[src/rtl/viterbi_pkg.sv]
`default_nettype none
// ---------------------------------------------------------------------------
// viterbi_pkg : shared Viterbi decoder defaults and width helper
// Rev 1.0
// ---------------------------------------------------------------------------
package viterbi_pkg;

  localparam int DEF_N_ACS      = 4;
  localparam int DEF_PACK       = 2;
  localparam int WD_RAM_DATA    = DEF_N_ACS * DEF_PACK;
  localparam int DEF_RAM_DEPTH  = 64;
  localparam int DEF_FIFO_DEPTH = 4;

  function automatic int clog2(input int value);
    int r;
    r = 0;
    for (int i = 0; i < 31; i++) begin
      if ((1 << i) < value) r = i + 1;
    end
    return r;
  endfunction

endpackage
`default_nettype wire

[src/rtl/acs_survivor_packer_if.sv]
`default_nettype none
// ---------------------------------------------------------------------------
// acs_survivor_packer_if : ACS-side survivor input and RAM-writer handshake
// Rev 1.0
// ---------------------------------------------------------------------------
interface acs_survivor_packer_if
  import viterbi_pkg::*;
#(
  parameter int N_ACS      = DEF_N_ACS,
  parameter int PACK       = DEF_PACK,
  parameter int RAM_DEPTH  = DEF_RAM_DEPTH,
  parameter int FIFO_DEPTH = DEF_FIFO_DEPTH
);

  logic                          Active;
  logic                          SurvRDY;
  logic [N_ACS-1:0]              Survivors;
  logic                          Flush;
  logic                          RamWrReq;
  logic                          RamWrAck;
  logic [N_ACS*PACK-1:0]         WrittenSurvivors;
  logic [clog2(RAM_DEPTH)-1:0]   RamWrAddr;
  logic                          WrapPulse;
  logic                          Overflow;
  logic [clog2(FIFO_DEPTH):0]    Level;

  modport master (
    input  Active, SurvRDY, Survivors, Flush, RamWrAck,
    output RamWrReq, WrittenSurvivors, RamWrAddr, WrapPulse, Overflow, Level
  );

  modport slave (
    output Active, SurvRDY, Survivors, Flush, RamWrAck,
    input  RamWrReq, WrittenSurvivors, RamWrAddr, WrapPulse, Overflow, Level
  );

endinterface
`default_nettype wire

[src/rtl/acs_survivor_packer_fifo.sv]
`default_nettype none
// ---------------------------------------------------------------------------
// survivor_fifo : packed-word queue, synchronous push/pop, head shown when non-empty
// Rev 1.0
// ---------------------------------------------------------------------------
module survivor_fifo
  import viterbi_pkg::*;
#(
  parameter int WIDTH = WD_RAM_DATA,
  parameter int DEPTH = DEF_FIFO_DEPTH
) (
  input  logic                   Clock1,
  input  logic                   Reset,
  input  logic                   push,
  input  logic [WIDTH-1:0]       wr_data,
  input  logic                   pop,
  output logic [WIDTH-1:0]       rd_data,
  output logic [clog2(DEPTH):0]  level,
  output logic                   full,
  output logic                   empty
);

  localparam int c_ptr_w = clog2(DEPTH);

  logic [WIDTH-1:0]   r_mem [DEPTH];
  logic [c_ptr_w-1:0] r_wr_ptr;
  logic [c_ptr_w-1:0] r_rd_ptr;
  logic [c_ptr_w:0]   r_level;
  logic               w_do_push;
  logic               w_do_pop;

  assign full      = (r_level == (c_ptr_w+1)'(DEPTH));
  assign empty     = (r_level == '0);
  assign w_do_pop  = pop & ~empty;
  // A full queue still takes a word when the head leaves in the same cycle
  assign w_do_push = push & (~full | w_do_pop);
  assign level     = r_level;
  assign rd_data   = empty ? '0 : r_mem[r_rd_ptr];

  always_ff @(posedge Clock1 or negedge Reset) begin
    if (!Reset) begin
      r_wr_ptr <= '0;
      r_rd_ptr <= '0;
      r_level  <= '0;
    end else begin
      if (w_do_push) r_wr_ptr <= r_wr_ptr + c_ptr_w'(1);
      if (w_do_pop)  r_rd_ptr <= r_rd_ptr + c_ptr_w'(1);
      case ({w_do_push, w_do_pop})
        2'b10:   r_level <= r_level + (c_ptr_w+1)'(1);
        2'b01:   r_level <= r_level - (c_ptr_w+1)'(1);
        default: r_level <= r_level;
      endcase
    end
  end

  always_ff @(posedge Clock1) begin
    if (w_do_push) r_mem[r_wr_ptr] <= wr_data;
  end

endmodule
`default_nettype wire

[src/rtl/acs_survivor_packer.sv]
`default_nettype none
// ---------------------------------------------------------------------------
// acs_survivor_packer : packs survivor vectors into RAM words, queues them and
//                       hands them to the RAM writer with a circular address
// Rev 1.0
// ---------------------------------------------------------------------------
module acs_survivor_packer
  import viterbi_pkg::*;
#(
  parameter int N_ACS      = DEF_N_ACS,
  parameter int PACK       = DEF_PACK,
  parameter int RAM_DEPTH  = DEF_RAM_DEPTH,
  parameter int FIFO_DEPTH = DEF_FIFO_DEPTH
) (
  input  logic                  Clock1,
  input  logic                  Reset,
  acs_survivor_packer_if.master bus
);

  localparam int c_word_w = N_ACS * PACK;
  localparam int c_slot_w = clog2(PACK);
  localparam int c_addr_w = clog2(RAM_DEPTH);
  localparam int c_lvl_w  = clog2(FIFO_DEPTH) + 1;
  localparam logic [c_slot_w-1:0] c_slot_last = c_slot_w'(PACK - 1);
  localparam logic [c_addr_w-1:0] c_addr_last = c_addr_w'(RAM_DEPTH - 1);

  logic [c_word_w-1:0] r_pack;
  logic [c_slot_w-1:0] r_slot;
  logic [c_addr_w-1:0] r_addr;
  logic                r_wrap;
  logic                r_overflow;
  logic [c_word_w-1:0] w_merged;
  logic [c_word_w-1:0] w_push_word;
  logic [c_word_w-1:0] w_head;
  logic [c_lvl_w-1:0]  w_level;
  logic                w_accept;
  logic                w_push;
  logic                w_pop;
  logic                w_full;
  logic                w_empty;

  assign w_accept = bus.Active & bus.SurvRDY;

  always_comb begin
    w_merged = r_pack;
    w_merged[r_slot*N_ACS +: N_ACS] = bus.Survivors;
  end

  // One push per cycle: a completing vector and a flush share the same word
  assign w_push      = (w_accept & (r_slot == c_slot_last)) |
                       (bus.Flush & (w_accept | (r_slot != '0)));
  assign w_push_word = w_accept ? w_merged : r_pack;
  assign w_pop       = ~w_empty & bus.RamWrAck;

  always_ff @(posedge Clock1 or negedge Reset) begin
    if (!Reset) begin
      r_pack <= '0;
      r_slot <= '0;
    end else if (w_push) begin
      r_pack <= '0;
      r_slot <= '0;
    end else if (w_accept) begin
      r_pack <= w_merged;
      r_slot <= r_slot + c_slot_w'(1);
    end
  end

  always_ff @(posedge Clock1 or negedge Reset) begin
    if (!Reset) begin
      r_addr     <= '0;
      r_wrap     <= 1'b0;
      r_overflow <= 1'b0;
    end else begin
      if (w_pop) r_addr <= r_addr + c_addr_w'(1);
      r_wrap     <= w_pop & (r_addr == c_addr_last);
      r_overflow <= r_overflow | (w_push & w_full & ~w_pop);
    end
  end

  survivor_fifo #(
    .WIDTH (c_word_w),
    .DEPTH (FIFO_DEPTH)
  ) u_fifo (
    .Clock1  (Clock1),
    .Reset   (Reset),
    .push    (w_push),
    .wr_data (w_push_word),
    .pop     (w_pop),
    .rd_data (w_head),
    .level   (w_level),
    .full    (w_full),
    .empty   (w_empty)
  );

  assign bus.RamWrReq         = ~w_empty;
  assign bus.WrittenSurvivors = w_head;
  assign bus.RamWrAddr        = r_addr;
  assign bus.WrapPulse        = r_wrap;
  assign bus.Overflow         = r_overflow;
  assign bus.Level            = w_level;

endmodule
`default_nettype wire

[src/flat_wrapper.sv]
// flat-port wrapper written by rule: the top's interface ports become plain ports
module acs_survivor_packer_flat import viterbi_pkg::*;
#(
  parameter int N_ACS      = DEF_N_ACS,
  parameter int PACK       = DEF_PACK,
  parameter int RAM_DEPTH  = DEF_RAM_DEPTH,
  parameter int FIFO_DEPTH = DEF_FIFO_DEPTH
)
  (Clock1, Reset, bus_Active, bus_SurvRDY, bus_Survivors, bus_Flush, bus_RamWrAck, bus_RamWrReq, bus_WrittenSurvivors, bus_RamWrAddr, bus_WrapPulse, bus_Overflow, bus_Level);
  acs_survivor_packer_if #(.N_ACS(N_ACS), .PACK(PACK), .RAM_DEPTH(RAM_DEPTH), .FIFO_DEPTH(FIFO_DEPTH)) bus_i ();
  input  logic Clock1;
  input  logic Reset;
  input wire logic [$bits(bus_i.Active)-1:0] bus_Active;
  input wire logic [$bits(bus_i.SurvRDY)-1:0] bus_SurvRDY;
  input wire logic [$bits(bus_i.Survivors)-1:0] bus_Survivors;
  input wire logic [$bits(bus_i.Flush)-1:0] bus_Flush;
  input wire logic [$bits(bus_i.RamWrAck)-1:0] bus_RamWrAck;
  output wire logic [$bits(bus_i.RamWrReq)-1:0] bus_RamWrReq;
  output wire logic [$bits(bus_i.WrittenSurvivors)-1:0] bus_WrittenSurvivors;
  output wire logic [$bits(bus_i.RamWrAddr)-1:0] bus_RamWrAddr;
  output wire logic [$bits(bus_i.WrapPulse)-1:0] bus_WrapPulse;
  output wire logic [$bits(bus_i.Overflow)-1:0] bus_Overflow;
  output wire logic [$bits(bus_i.Level)-1:0] bus_Level;
  assign bus_i.Active = bus_Active;
  assign bus_i.SurvRDY = bus_SurvRDY;
  assign bus_i.Survivors = bus_Survivors;
  assign bus_i.Flush = bus_Flush;
  assign bus_i.RamWrAck = bus_RamWrAck;
  assign bus_RamWrReq = bus_i.RamWrReq;
  assign bus_WrittenSurvivors = bus_i.WrittenSurvivors;
  assign bus_RamWrAddr = bus_i.RamWrAddr;
  assign bus_WrapPulse = bus_i.WrapPulse;
  assign bus_Overflow = bus_i.Overflow;
  assign bus_Level = bus_i.Level;
  acs_survivor_packer #(.N_ACS(N_ACS), .PACK(PACK), .RAM_DEPTH(RAM_DEPTH), .FIFO_DEPTH(FIFO_DEPTH)) u_core (.Clock1(Clock1), .Reset(Reset), .bus(bus_i));
endmodule
[config.mk]
export PLATFORM = asap7
export DESIGN_NAME = acs_survivor_packer_flat
export DESIGN_NICKNAME = d
export VERILOG_FILES = /design/src/rtl/viterbi_pkg.sv /design/src/rtl/acs_survivor_packer_if.sv /design/src/rtl/acs_survivor_packer_fifo.sv /design/src/rtl/acs_survivor_packer.sv /design/src/flat_wrapper.sv
export SDC_FILE = /design/constraint.sdc
export NUM_CORES = 1
export LEC_CHECK = 0
export BUFFER_PORTS_ARGS = -buffer_cell BUFx2_ASAP7_75t_R
export CAP_MARGIN = 20
export CELL_PAD_IN_SITES_DETAIL_PLACEMENT = 1
export CELL_PAD_IN_SITES_GLOBAL_PLACEMENT = 2
export CORE_UTILIZATION = 40
export CORNER = TC
export DETAILED_ROUTE_END_ITERATION = 6
export PLACE_DENSITY = 0.83
export SLEW_MARGIN = 20
export SYNTH_ARGS = -nofsm -noshare
export SYNTH_HDL_FRONTEND = slang
export SYNTH_SLANG_ARGS = --single-unit
[constraint.sdc]
# times in ps, capacitances in fF
create_clock -name Clock1 -period 310 [get_ports Clock1]
set_clock_uncertainty 10 [all_clocks]
set_input_delay 62 -clock Clock1 [delete_from_list [all_inputs] [get_ports Clock1]]
set_output_delay 62 -clock Clock1 [all_outputs]
set_load 1 [all_outputs]
Word level (Yosys, flattened, before mapping)
Memory sizes are Yosys's and may differ from the RTL's.
Cells that the tools add are included.
Operators by class
  add/sub/neg operators: 7
  equality and inequality tests: 4
  shifts and indexed selects: 2
  muxes and demuxes: 9
  bitwise operators: 16
  reduce and logical (&&, ||, !) cells: 3
Operator list (number)
  $neg 3->34: 1
  $shift 4x34->8 const A: 1
  $shiftx 4x34->8: 1
  $mux 8: 3
  $and 1x1->1: 9
  $bwmux 8: 1
  $add 6x1->6 const B: 1
  $eq 6x6->1 const B: 1
  $pmux 3 s2: 1
  $add 2x1->2 const B: 2
  $mux 1: 4
  $or 1x1->1: 4
  $reduce_bool 2->1: 2
  $add 3x1->3 const B: 1
  $eq 3x3->1 const B: 1
  $logic_not 3->1: 1
  $not 1->1: 3
  $sub 3x1->3 const B: 1
  $eq 2x1->1 const B: 1
  $eq 2x2->1 const B: 1
  $add 1x1->1 const B: 1
Storage, ports and cells
  register bits after elaboration: 24
  memory bits (writable): 32
  bits of input ports: 10
  word-level logic and storage cells: 50
  memories: 1
Memories
  u_core.u_fifo.r_mem: depth 4, bits a word 8, rd ports 1, clocked after memory_dff 0, wr ports 1, line acs_survivor_packer_fifo.sv:25  | logic [WIDTH-1:0] r_mem [DEPTH];

Longest topological paths before layout
Gate-level depths: netlist (run 1).
  word-level depth: 8
  gate-level depth with buffers: 7
  mapped depth without buffers: 5

Cells and area by module
From an unflattened synthesis (run 1), not the netlist that was laid out.
Unflattened totals
  cells, all modules: 301
  area, all modules: 41.699 um2
Modules (own cells, without submodules)
  survivor_fifo: times used 1, cells each 218, area each 28.883 um2, sequential area each 11.985 um2
  acs_survivor_packer: times used 1, cells each 83, area each 12.816 um2, sequential area each 6.444 um2

Least setup slack after synthesis (run 1)
No wires, ideal clock.
  kind: reg-to-reg
  start: register u_core.u_fifo.r_level[2], in the netlist u_core.u_fifo.level[2]
  end: memory u_core.u_fifo.r_mem[1][6] (netlist bit)
  data arrival time: 243.6 ps
  required time: 282.0 ps
  setup slack: 38.4 ps
  stages on the path, launching flop included: 8
  path buffers: 2
  period minus slack after synthesis: 271.6 ps
  cells stage by stage: DFFASRHQNx1 > INVx5 > AND4x2 > OR4x1 > BUFx6f > BUFx12f > NAND2x1 > OA21x2
On the way
  word-level cells in the longest chain between the ends: 8
Ends and longest elaborated chain
  from (decl): line acs_survivor_packer_fifo.sv:28  | logic [c_ptr_w:0] r_level;
  from (signal assigned): line acs_survivor_packer_fifo.sv:49  | 2'b10: r_level <= r_level + (c_ptr_w+1)'(1);
  from (signal assigned): line acs_survivor_packer_fifo.sv:50  | 2'b01: r_level <= r_level - (c_ptr_w+1)'(1);
  from (signal assigned): line acs_survivor_packer_fifo.sv:51  | default: r_level <= r_level;
  $logic_not 3->1: line acs_survivor_packer_fifo.sv:33  | assign empty = (r_level == '0);
  $not 1->1: line acs_survivor_packer_fifo.sv:34, acs_survivor_packer.sv:53
  $and 1x1->1: line acs_survivor_packer.sv:53  | assign w_pop = ~w_empty & bus.RamWrAck;
  $and 1x1->1: line acs_survivor_packer_fifo.sv:34  | assign w_do_pop = pop & ~empty;
  $or 1x1->1 *: line acs_survivor_packer_fifo.sv:36  | assign w_do_push = push & (~full | w_do_pop);
  $and 1x1->1 *: line acs_survivor_packer_fifo.sv:36
  $mux 1 *: line acs_survivor_packer_fifo.sv:57  | if (w_do_push) r_mem[r_wr_ptr] <= wr_data;
  $mux 1 (not written as such) *: line acs_survivor_packer_fifo.sv:57
  to (decl): line acs_survivor_packer_fifo.sv:25
Every way passes the cells marked *; elsewhere a longest branch is shown, timed or not.

Final worst setup path (run 1)
  start: register u_core.u_fifo.r_rd_ptr[1]
  end: output bus_WrittenSurvivors[5]
On the way
  word-level cells in the longest chain between the ends: 2
Ends and longest elaborated chain
  from (decl): line acs_survivor_packer_fifo.sv:27  | logic [c_ptr_w-1:0] r_rd_ptr;
  from (signal assigned): line acs_survivor_packer_fifo.sv:47  | if (w_do_pop) r_rd_ptr <= r_rd_ptr + c_ptr_w'(1);
  $mem_v2 4x8
  $mux 8: line acs_survivor_packer_fifo.sv:38  | assign rd_data = empty ? '0 : r_mem[r_rd_ptr];
  to (decl): line flat_wrapper.sv:19  | output wire logic [$bits(bus_i.WrittenSurvivors)-1:0] bus_WrittenSurvivors;
Every way passes these cells.

==> summary.md, run 1 <==
| Metric | Value |
|---|---|
| Fin Hold WS | `approximately 7.4 ps` |
| H-tree depth | `2` |
| Largest net degree at the start of global routing | `34` |
| Fill count | `roughly 640` |
| IO Port Bufs | `29` |
| Critical path data required time | `238 ps` |
| Yosys warnings | `1` |
| Yosys cell types | `33` |
| CP Class | `flop to output port` |
| Final period demand of the worst path | `around 330 ps` |
| DRC Markers | `0` |
| Critical path launch point type | `flop` |
| Core area | `approximately 97 µm²` |
| Avg Cell Area, Syn | `approximately 0.14 µm²` |
| PD cells | `~23,000 nW/µm²` |
| Synth area leader | `DFFHQNx1` |
| Least-Margin Pin Slew | `about 110 ps` |
| Max-slew violation count | `0` |
| Fraction of layout cells with a size suffix above 1 | `between 40% and 50%` |
| Vias/cell | `5.99` |
| Finish-stage setup viols | `8` |
| Final worst setup slack | `-22.1 ps` |
| M3 Usage GRT | `between 10% and 20%` |
| Routed len/inst | `~1.6 µm` |
| Reg2reg start | `u_core.u_fifo.level[2]` |
| CTS tree | `done` |
| Starting Density | `around two fifths` |
| Setup TNS | `-162 ps` |
| F_max | `between 3000 and 4000 MHz` |
| Final wirelength | `about 670 µm` |
| TritonRoute pass-1 iters | `3` |
| Rows | `36` |
| Layer with the highest usage | `M2` |
| Crit. End Element | `output port` |
| GR Util M2 | `between 10% and 20%` |
| CTS Buffer Depth | `2` |
| Status | `complete, but fails checks` |
| Gr ovfl total | `0` |
| Vias in the first global route | `2,398` |
| Main synth FF type | `DFFHQNx1` |
| Sequential area share after synthesis | `between 40% and 50%` |
| Mapped Area | `~40 µm²` |
| Routability cong. | `between 0.5 and 0.6` |
| Skew-Pair Late Insertion Delay | `~60 ps` |
| M4 Usage GRT | `1.57%` |
| CTS buffer count | `5` |
| Failing checks | `negative setup slack` |
| CP Launch Point | `u_core.u_fifo.r_rd_ptr[1]` |
| Post-Syn Instances | `280` |
| Lkg Pwr | `33.8 nW` |
| Layout overhead on the synthesized area | `13.8%` |
| Clock sink count | `56` |
| Max IR drop VDD | `~5.5 mV` |
| Synth area leaders | `DFFHQNx1, DFFASRHQNx1, NAND2x1` |
| Die X | `12.0 µm` |
| Initial DRC Count | `76` |
| Clk root buf | `BUFx2` |
| Global-route wire length before repair | `between 1 and 1.5 mm` |
| Final cell count without fillers | `roughly 410` |
| Maxcap violations | `0` |
| Final nets | `~350` |
| Placed cell count | `between 300 and 400` |
| Most numerous cell in the Yosys netlist | `NAND2x1` |
| Ports | `30` |
| GRT Util Overall | `a little under 6%` |
| Min-delay src | `bus_Flush` |
| Worst-path clk slew | `just under 50 ps` |
| Post-route clock period utilization | `107%` |
| Top cell type's share of synthesized area | `about a quarter` |
| Post-DP HPWL | `481 µm` |
| Final Hold Viols | `0` |
| Synth cell count leaders | `NAND2x1, OA21x2, DFFHQNx1, INVx1, DFFASRHQNx1` |
| Synth async-reset ratio | `between 40% and 50%` |
| Die area | `approximately 140 µm²` |
| # diodes | `0` |
| RSZ-0062 raised after global routing | `yes` |
| Worst Path Max Fanout | `33` |
| Post-route ant nets | `0` |
| Chip height | `approximately 12 µm` |
| Max-slew headroom | `between 60% and 70%` |
| DR vias | `2,448` |
| Hold WC Path Type | `input pin to flop` |
| Final core utilization | `about 47%` |
| Worst EP arrival | `roughly 260 ps` |
| Number of synthesized register bits | `between 50 and 60` |
-- logic make-up after synthesis --
| family | count (synthesis) | share of synthesized area, % |
|---|---|---|
| buf+inv | 47 | 8.68 |
| simple gates | 93 | 21.7 |
| other cells | 1 | 0.109 |
| compound gates | 72 | 19.0 |
| xor+xnor | 9 | 3.65 |
| fa+ha+maj | 2 | 0.693 |
| flops | 56 | 46.1 |
-- state kept, by name, summed over array words and instances (netlist names) --
| signal | flops |
|---|---|
| u_core.bus.WrapPulse | 1 |
| u_core.u_fifo.r_mem | 32 |
| u_core.u_fifo.r_wr_ptr | 2 |
| u_core.u_fifo.r_rd_ptr | 2 |
| u_core.bus.RamWrAddr | 6 |
| u_core.u_fifo.level | 3 |
| u_core.r_pack | 8 |
| u_core.bus.Overflow | 1 |
| u_core.r_slot | 1 |
-- cell usage in the layout, fill, tap and decap left out, types with 8 or more instances in the layout --
master,count
AND2x2,15
BUFx2,36
DFFASRHQNx1,24
DFFHQNx1,32
INVx1,31
NAND2x1,53
OA211x2,17
OA21x2,41
TIEHIx1,24
XNOR2x2,8
-- critical path, cell delays in order, from the launching register on --
cell,delay (ps)
DFFASRHQNx1,68
BUFx10,35
NAND2x1,12
OA211x2,36
OA21x2,24
BUFx2,19
-- metal layers --
metal,vias to the layer above,part of all wire (%),routed length (µm)
M1,993,-,-
M2,1352,44,294
M3,81,49,326
M4,22,5.1,34
M5,0,2.4,16
M6,0,0,0
M7,-,0,0
-- stage by stage --
| stage | setup slack (ps) | instance area [µm²] | total power, W |
|---|---|---|---|
| floorplan | 38.4 | 41.0 | 0.000846 |
| global placement | 27.3 | 44.1 | 0.000930 |
| detailed placement | 24.6 | 44.1 | 0.000936 |
| CTS | -21.9 | 45.5 | 0.00107 |
| global route | -30.7 | 45.5 | 0.00110 |
| finish | -22.1 | 45.5 | 0.00105 |
-- where the power goes --
group / switching, W / internal, W / total [W] / leakage (nW)
logic: 0.000206 / 0.000294 / 0.000501 / 21.2
clock network: 0.0000659 / 0.0000624 / 0.000128 / 1.36
registers: 0.0000702 / 0.000355 / 0.000425 / 11.3
-- final timing paths --
check / end / slack (ps) / depth (start not counted)
max: bus_WrittenSurvivors[5] / -22 / 5
min: u_core.r_slot / 7 / 3
max reg2reg: u_core.u_fifo.r_mem[0][5] / 23 / 7
min reg2reg: u_core.bus.WrapPulse / 47 / 1
max in group asynchronous: u_core.u_fifo.level[0] / 245 / 2
min in group asynchronous: u_core.bus.Overflow / 15 / 2
-- cell type report --
class	instances	area (µm²)	share of cell area (%)
well taps	72	2.10	4.62
tie cells	24	1.05	2.31
flip-flops and latches	56	18.4	40.5
clock buffers	8	1.05	2.31
inverters	33	1.52	3.34
multi-input cells	176	18.0	39.6
repair buffers	40	3.30	7.25
-- timing repair --
action / 4_1_cts / 5_1_grt
setup buffers: 3 / 0
hold endpoints to repair: 0 / 2
hold buffers: 0 / 1
resized for setup: 2 / 0
setup endpoints to repair: 9 / 9
Power figures use the tool's default switching activity.
==> run 2, diff against run 1 <==
--- a/config.mk
+++ b/config.mk
@@ -9,10 +9,11 @@
 export CAP_MARGIN = 20
 export CELL_PAD_IN_SITES_DETAIL_PLACEMENT = 1
 export CELL_PAD_IN_SITES_GLOBAL_PLACEMENT = 2
-export CORE_UTILIZATION = 40
+export CORE_UTILIZATION = 41
 export CORNER = TC
+export CTS_BUF_LIST = BUFx4_ASAP7_75t_R
 export DETAILED_ROUTE_END_ITERATION = 6
-export PLACE_DENSITY = 0.83
+export PLACE_DENSITY = 0.84
 export SLEW_MARGIN = 20
 export SYNTH_ARGS = -nofsm -noshare
 export SYNTH_HDL_FRONTEND = slang
==> run 2 against run 1 <==
- the flow still finishes with violations (negative setup slack)
- total power rose by 0.28%
- fmax rose by 0.96%
- die area decreased by 2.0%
- sequential power is essentially flat
==> summary.md, run 2 (synthesized netlist as in run 1, its figures left out) <==
| Metric | Value |
|---|---|
| Max reg flops | `32 (unchanged)` |
| Crit. End Element | `output port` |
| Starting Density | `41.8% (+0.45 points)` |
| Maxcap violations | `0 (unchanged)` |
| Pre-CTS setup slack | `25.3 ps (+0.646 ps)` |
| Critical path launch point type | `flop` |
| IO Port Bufs | `29 (unchanged)` |
| Final Hold Viols | `0 (unchanged)` |
| CTS tree | `done` |
| Die X | `11.9 µm (-1.0%)` |
| Final wirelength | `710 µm (+5.7%)` |
| F_max | `3040 MHz (+0.96%)` |
| DR vias | `2,517 (+2.8%)` |
| Final period demand of the worst path | `329 ps (-3.17 ps)` |
| Post-CTS Hold Buffers | `0 (unchanged)` |
| R2r setup slk | `24 ps (about the same)` |
| Gr ovfl total | `0 (unchanged)` |
| Reg with most FFs | `u_core.u_fifo.r_mem` |
| Reg2reg start | `u_core.u_fifo.level[2]` |
| Seq pwr share | `40.3% (about the same)` |
| Post-route ant nets | `0 (unchanged)` |
| Hold WC Path Type | `input pin to async pin` |
| CP Launch Point | `u_core.u_fifo.r_rd_ptr[1]` |
| H-tree depth | `2 (unchanged)` |
| Commonest non-fill, non-tap cell in the layout | `NAND2x1` |
| Worst Path Max Fanout | `4 (-88%)` |
| Status | `complete, but fails checks` |
| Worst-path clk slew | `31 ps (-19 ps)` |
| Critical path data required time | `238 ps (about the same)` |
| Clk pwr share | `9.6% (-2.6 points)` |
| Setup TNS | `-141 ps (+20.8 ps)` |
| PD cells | `23,100 nW/µm² (-0.23%)` |
| TritonRoute pass-1 iters | `4 (+1)` |
| Largest net degree at the start of global routing | `34 (unchanged)` |
| Least-Margin Pin Slew | `106 ps (-3.12 ps)` |
| Lkg Pwr | `34.0 nW (+0.64%)` |
| Die area | `141 µm² (-2.0%)` |
| Combinational power share | `50.1% (+2.6 points)` |
| Post-route clock period utilization | `106% (-1.0 points)` |
| Clock sink count | `56 (unchanged)` |
| Max-slew headroom | `66.8% (+0.98 points)` |
| Post-DP HPWL | `503 µm (+4.5%)` |
| Crit path to | `bus_WrittenSurvivors[7]` |
| Final cell count without fillers | `413 (+0.98%)` |
| Finish-stage setup viols | `8 (unchanged)` |
| Ports | `30 (unchanged)` |
| Fraction of layout cells with a size suffix above 1 | `43.4% (+0.38 points)` |
| Clk root buf | `BUFx4` |
| Sw power | `0.000351 W (+2.4%)` |
| R2R cell count | `6 (-1)` |
| Global-route wire length before repair | `1.15 mm (+2.6%)` |
| Core area | `95.5 µm² (-1.1%)` |
| # diodes | `0 (unchanged)` |
| Vias in the first global route | `2,416 (+0.75%)` |
| Most frequent cells in the layout | `NAND2x1, OA21x2, INVx1, DFFHQNx1, BUFx2` |
| R2r endpoint | `u_core.u_fifo.r_mem[2][3]` |
| Final Power | `0.00106 W (+0.28%)` |
| CTS buffer count | `5 (unchanged)` |
| Initial DRC Count | `69 (-9.2%)` |
| DRC Markers | `0 (unchanged)` |
| Routed len/inst | `1.72 µm (+4.6%)` |
| Internal | `0.000706 W (-0.74%)` |
| Routability cong. | `0.541 (+2.5%)` |
| Rows | `36 (unchanged)` |
| Placed cell count | `398 (unchanged)` |
| Final nets | `350 (+1.2%)` |
| Layout overhead on the synthesized area | `14.3%` |
| Sw frac | `33.2% (+0.69 points)` |
| GRT Util Overall | `6.38% (+0.52 points)` |
| Worst EP arrival | `257 ps (-3 ps)` |
| Vias/cell | `6.09 (+1.8%)` |
| Skew-Pair Late Insertion Delay | `60 ps (about the same)` |
| CP Class | `flop to output port` |
| Max-slew violation count | `0 (unchanged)` |
| RSZ-0062 raised after global routing | `yes` |
| Failing checks | `negative setup slack` |
| Final worst setup slack | `-19.0 ps (+3.17 ps)` |
| Max IR drop VDD | `5.24 mV (-4.1%)` |
| Chip height | `11.9 µm (-1.0%)` |
| CTS Buffer Depth | `2 (unchanged)` |
==> run 2: timing repair <==
action | in CTS | in global routing
setup endpoints to repair | 9 | 8
gates cloned | 0 | 3
gates resized for setup | 2 | 5
setup buffers | 3 | 1
==> run 2: routing by layer <==
metal | track usage (%) | wire [µm]
M2 | 15.2 | 314
M3 | 12.3 | 335
M4 | 1.92 | 40
M5 | 1.90 | 20
M6 | 0 | 0
M7 | 0 | 0
==> run 2: critical path, cell delays in order (launching register included) <==
cell	delay (ps)
DFFASRHQNx1	63
BUFx6f	23
BUFx4f	22
NAND2x1	9
OA211x2	37
OA21x2	24
BUFx2	19
==> run 2: how the worst min path moves through the flow <==
| stage | start | slack [ps] | depth (start not counted) | end |
|---|---|---|---|---|
| after floorplan | Reset | 31 | 0 | u_core.bus.Overflow |
| after global placement | u_core.bus.RamWrAddr[5] | 48 | 1 | u_core.bus.WrapPulse |
| after detailed placement | u_core.bus.RamWrAddr[5] | 50 | 1 | u_core.bus.WrapPulse |
| after CTS | Reset | 5 | 1 | u_core.bus.RamWrAddr[4] |
| after global routing | Reset | 4 | 1 | u_core.bus.RamWrAddr[2] |
| final | Reset | 2 | 1 | u_core.bus.RamWrAddr[4] |
==> run 2: layout make-up <==
type	instances	area [µm²]
Clock buffer	6	0.612
Clock inverter	2	0.102
Fill cell	634	49.8
Inverter	33	1.52
Multi-Input combinational cell	176	18.0
Sequential cell	56	18.4
Tap cell	72	2.10
Tie cell	24	1.05
Timing Repair Buffer	44	3.86
==> run 2: metrics by stage <==
step	hold slack [ps]	cell area [µm²]	util, %
2_1_floorplan	30.8	41.0	-
3_3_place_gp	48.3	44.1	46.2
3_5_place_dp	49.9	44.1	46.2
4_1_cts	4.68	45.1	47.3
5_1_grt	3.93	45.7	47.8
6_report	1.53	45.7	47.8
==> run 2: power by group through the flow <==
| stage | sequential, W | clock [W] | combinational [W] |
|---|---|---|---|
| finish | 0.000426 | 0.000101 | 0.000529 |
| global route | 0.000434 | 0.000108 | 0.000560 |
| CTS | 0.000428 | 0.000103 | 0.000510 |
| detailed placement | 0.000441 | 0 | 0.000494 |
| global placement | 0.000440 | 0 | 0.000488 |
| floorplan | 0.000430 | 0 | 0.000416 |
==> run 3, diff against run 2 <==
--- a/config.mk
+++ b/config.mk
@@ -5,6 +5,7 @@
 export SDC_FILE = /design/constraint.sdc
 export NUM_CORES = 1
 export LEC_CHECK = 0
+export ABC_AREA = 1
 export BUFFER_PORTS_ARGS = -buffer_cell BUFx2_ASAP7_75t_R
 export CAP_MARGIN = 20
 export CELL_PAD_IN_SITES_DETAIL_PLACEMENT = 1
==> run 3 against run 2 <==
- the flow still finishes with violations (negative setup slack)
- combinational power up 16%
- via count up 8.6%
- core utilization up 2.9 points
- non-clock buffer count up 14
- total power up 7.3%
- sequential power down 3%
- critical endpoint is now bus_WrittenSurvivors[3]
- highest routed layer unchanged
==> summary.md, run 3 <==
| Metric | Value |
|---|---|
| Status | `complete, but fails checks` |
| Lkg Pwr | `35.8 nW (+5.3%)` |
| Critical path launch point type | `flop` |
| Buf/Inv on CP | `3 (unchanged)` |
| Vias/cell | `6.31 (+3.6%)` |
| Post-Syn Instances | `280 (unchanged)` |
| Finish-stage setup viols | `8 (unchanged)` |
| Reg area | `18.4 µm² (unchanged)` |
| IO Port Bufs | `29 (unchanged)` |
| Critical-path top delay cell | `DFFASRHQNx1` |
| Max IR drop VDD | `6.72 mV (+28%)` |
| Chip height | `11.9 µm (about the same)` |
| Least-Margin Pin Slew | `107 ps (+0.569 ps)` |
| GRT Util Overall | `7.24% (+0.86 points)` |
| Max-slew headroom | `66.6% (-0.18 points)` |
| Max-slew violation count | `0 (unchanged)` |
| Commonest non-fill, non-tap cell in the layout | `AO21x1` |
| TritonRoute pass-1 iters | `2 (-2)` |
| Skew-Pair Late Insertion Delay | `59 ps (about the same)` |
| Routability cong. | `0.542 (+0.13%)` |
| Synth cell count leaders | `AO21x1, OAI21x1, DFFHQNx1, INVx1, DFFASRHQNx1` |
| F_max | `3130 MHz (+3.1%)` |
| Avg Cell Area, Syn | `0.143 µm² (about the same)` |
| Worst Path Max Fanout | `7 (+3)` |
| Synth area leaders | `DFFHQNx1, DFFASRHQNx1, AO21x1` |
| Maxcap violations | `0 (unchanged)` |
| Top cell type's share of synthesized area | `23.4% (about the same)` |
| Final cell count without fillers | `433 (+4.8%)` |
| Final wirelength | `812 µm (+14%)` |
| CP Launch Point | `u_core.u_fifo.r_rd_ptr[1]` |
| Yosys cell types | `23 (-30%)` |
| Post-route ant nets | `0 (unchanged)` |
| Fill count | `644 (+1.6%)` |
| CTS tree | `done` |
| Starting Density | `41.8% (about the same)` |
| Slowest stage delay, CP | `64 ps (+2 ps)` |
| CTS Buffer Depth | `2 (unchanged)` |
| Most used cell, CP | `AO21x1` |
| Failing checks | `negative setup slack` |
| Worst-path clk slew | `31 ps (about the same)` |
| Final Hold Viols | `0 (unchanged)` |
| Initial DRC Count | `35 (-49%)` |
| DR vias | `2,734 (+8.6%)` |
| H-tree depth | `2 (unchanged)` |
| Most numerous cell in the Yosys netlist | `AO21x1` |
| DRC Markers | `0 (unchanged)` |
| RSZ-0062 raised after global routing | `yes` |
| Gr ovfl total | `0 (unchanged)` |
| Die area | `141 µm² (about the same)` |
| Number of synthesized register bits | `56 (unchanged)` |
| Crit path depth | `6 (unchanged)` |
| Fin Hold WS | `4.33 ps (+2.80 ps)` |
| PD cells | `23,400 nW/µm² (+1.2%)` |
| Delay-heaviest family, CP | `flip-flops` |
| Yosys warnings | `1 (unchanged)` |
| Ports | `30 (unchanged)` |
| Fraction of layout cells with a size suffix above 1 | `26.9% (-17 points)` |
| Vias in the first global route | `2,594 (+7.4%)` |
| Largest net degree at the start of global routing | `25 (-26%)` |
| Reg2reg start | `u_core.u_fifo.level[2]` |
| Routed len/inst | `1.88 µm (+9.1%)` |
| Final period demand of the worst path | `319 ps (-9.78 ps)` |
| Synth area leader | `DFFHQNx1` |
| Post-DP HPWL | `549 µm (+9.1%)` |
| Global-route wire length before repair | `1.29 mm (+12%)` |
| Final worst setup slack | `-9.18 ps (+9.78 ps)` |
| Worst EP arrival | `247 ps (-10 ps)` |
| Multi-input logic area | `19.3 µm² (+7.0%)` |
| Setup TNS | `-62.8 ps (+78.1 ps)` |
| Post-route clock period utilization | `103% (-3.2 points)` |
| Pre-CTS setup slack | `1.32 ps (-23.9 ps)` |
| Rows | `36 (unchanged)` |
| Post-CTS Hold Buffers | `0 (unchanged)` |
| Final nets | `370 (+5.7%)` |
| Main synth FF type | `DFFHQNx1` |
| R2R cell count | `9 (+3)` |
| # diodes | `0 (unchanged)` |
| Most frequent cells in the layout | `AO21x1, OAI21x1, DFFHQNx1, INVx1, BUFx3` |
| CP Cell Sequence | `BUFx6f > BUFx12f > AO21x1 > AO21x1 > AOI21x1 > BUFx3` |
| Layout overhead on the synthesized area | `21.3%` |
| Mapped Area | `39.9 µm² (about the same)` |
| Max reg flops | `32 (unchanged)` |
| Clk root buf | `BUFx4` |
| Die X | `11.9 µm (about the same)` |
| R2r setup slk | `9 ps (-16 ps)` |
| Core area | `95.5 µm² (unchanged)` |
| Placed cell count | `407 (+2.3%)` |
| Reg with most FFs | `u_core.u_fifo.r_mem` |
| Critical path data required time | `238 ps (about the same)` |
| Crit. End Element | `output port` |
| Final Power | `0.00113 W (+7.3%)` |
| Synth async-reset ratio | `42.9% (unchanged)` |
| CP Class | `flop to output port` |
| CTS buffer count | `5 (unchanged)` |
| Hold WC Path Type | `input pin to async pin` |
| Clock sink count | `56 (unchanged)` |
| Sequential area share after synthesis | `46.1% (about the same)` |
## run 3: worst paths after layout
kind                                        endpoint
hold reg to reg            u_core.u_fifo.r_mem[3][6]
min in group Clock1                    u_core.r_slot
max in group asynchronous    u_core.bus.RamWrAddr[4]
setup / recovery             bus_WrittenSurvivors[3]
hold / removal                      u_core.r_pack[0]
setup reg to reg           u_core.u_fifo.r_mem[1][7]
## run 3: kinds of logic after synthesis
group                  after synthesis  share of synthesized area (%)
AO/OA/AOI/OAI                      122                           30.4
flip-flops                          56                           46.1
AND/OR/NAND/NOR                     50                           12.9
buffers and inverters               39                           5.62
XOR/XNOR                            12                           4.82
other                                1                          0.109
## run 3: repair_timing
item                                    in CTS  in global routing
hold endpoints to repair                     0                  0
pin swaps                                    3                  7
gates resized for setup                     16                  9
endpoints found under the setup margin       9                 25
gates cloned                                 2                  1
setup buffers                                6                  9
## run 3: cell type report
type	instances	share of cell area (%)
multi-input cells	184	39.8
flip-flops and latches	56	38.0
repair buffers	58	11.1
well taps	72	4.33
inverters	30	2.80
tie cells	24	2.17
clock buffers	7	1.47
clock inverters	1	0.150
repair inverters	1	0.150
## run 3: worst register-to-register path, stage delays in order (launching register included)
cell,delay [ps]
DFFASRHQNx1,70
BUFx3,25
BUFx3,19
NOR2x1,13
NAND2x1,14
OAI21x1,23
NOR2x2,43
BUFx6f,34
AO21x1,27
OAI21x1,10
## run 3: through the flow
stage / util [%] / cell area, µm²
after floorplan: - / 41.0
after global placement: 47.5 / 45.4
after detailed placement: 47.5 / 45.4
after CTS: 49.6 / 47.4
after global routing: 50.7 / 48.5
final: 50.7 / 48.5
## run 3: power by group
group          internal (W)  switching, W  total, W
combinational      0.000313      0.000299  0.000613
clock             0.0000422     0.0000658  0.000108
sequential         0.000357     0.0000573  0.000414
total              0.000712      0.000422   0.00113
## run 3: routing by layer
metal  up-vias  routed length [µm]  GRT usage (%)
M1        1064                   -              -
M2        1546                 334           17.5
M3         105                 402           14.4
M4          19                  58           1.74
M5           0                  18           1.75
M6           0                   0              0
M7           -                   0              0
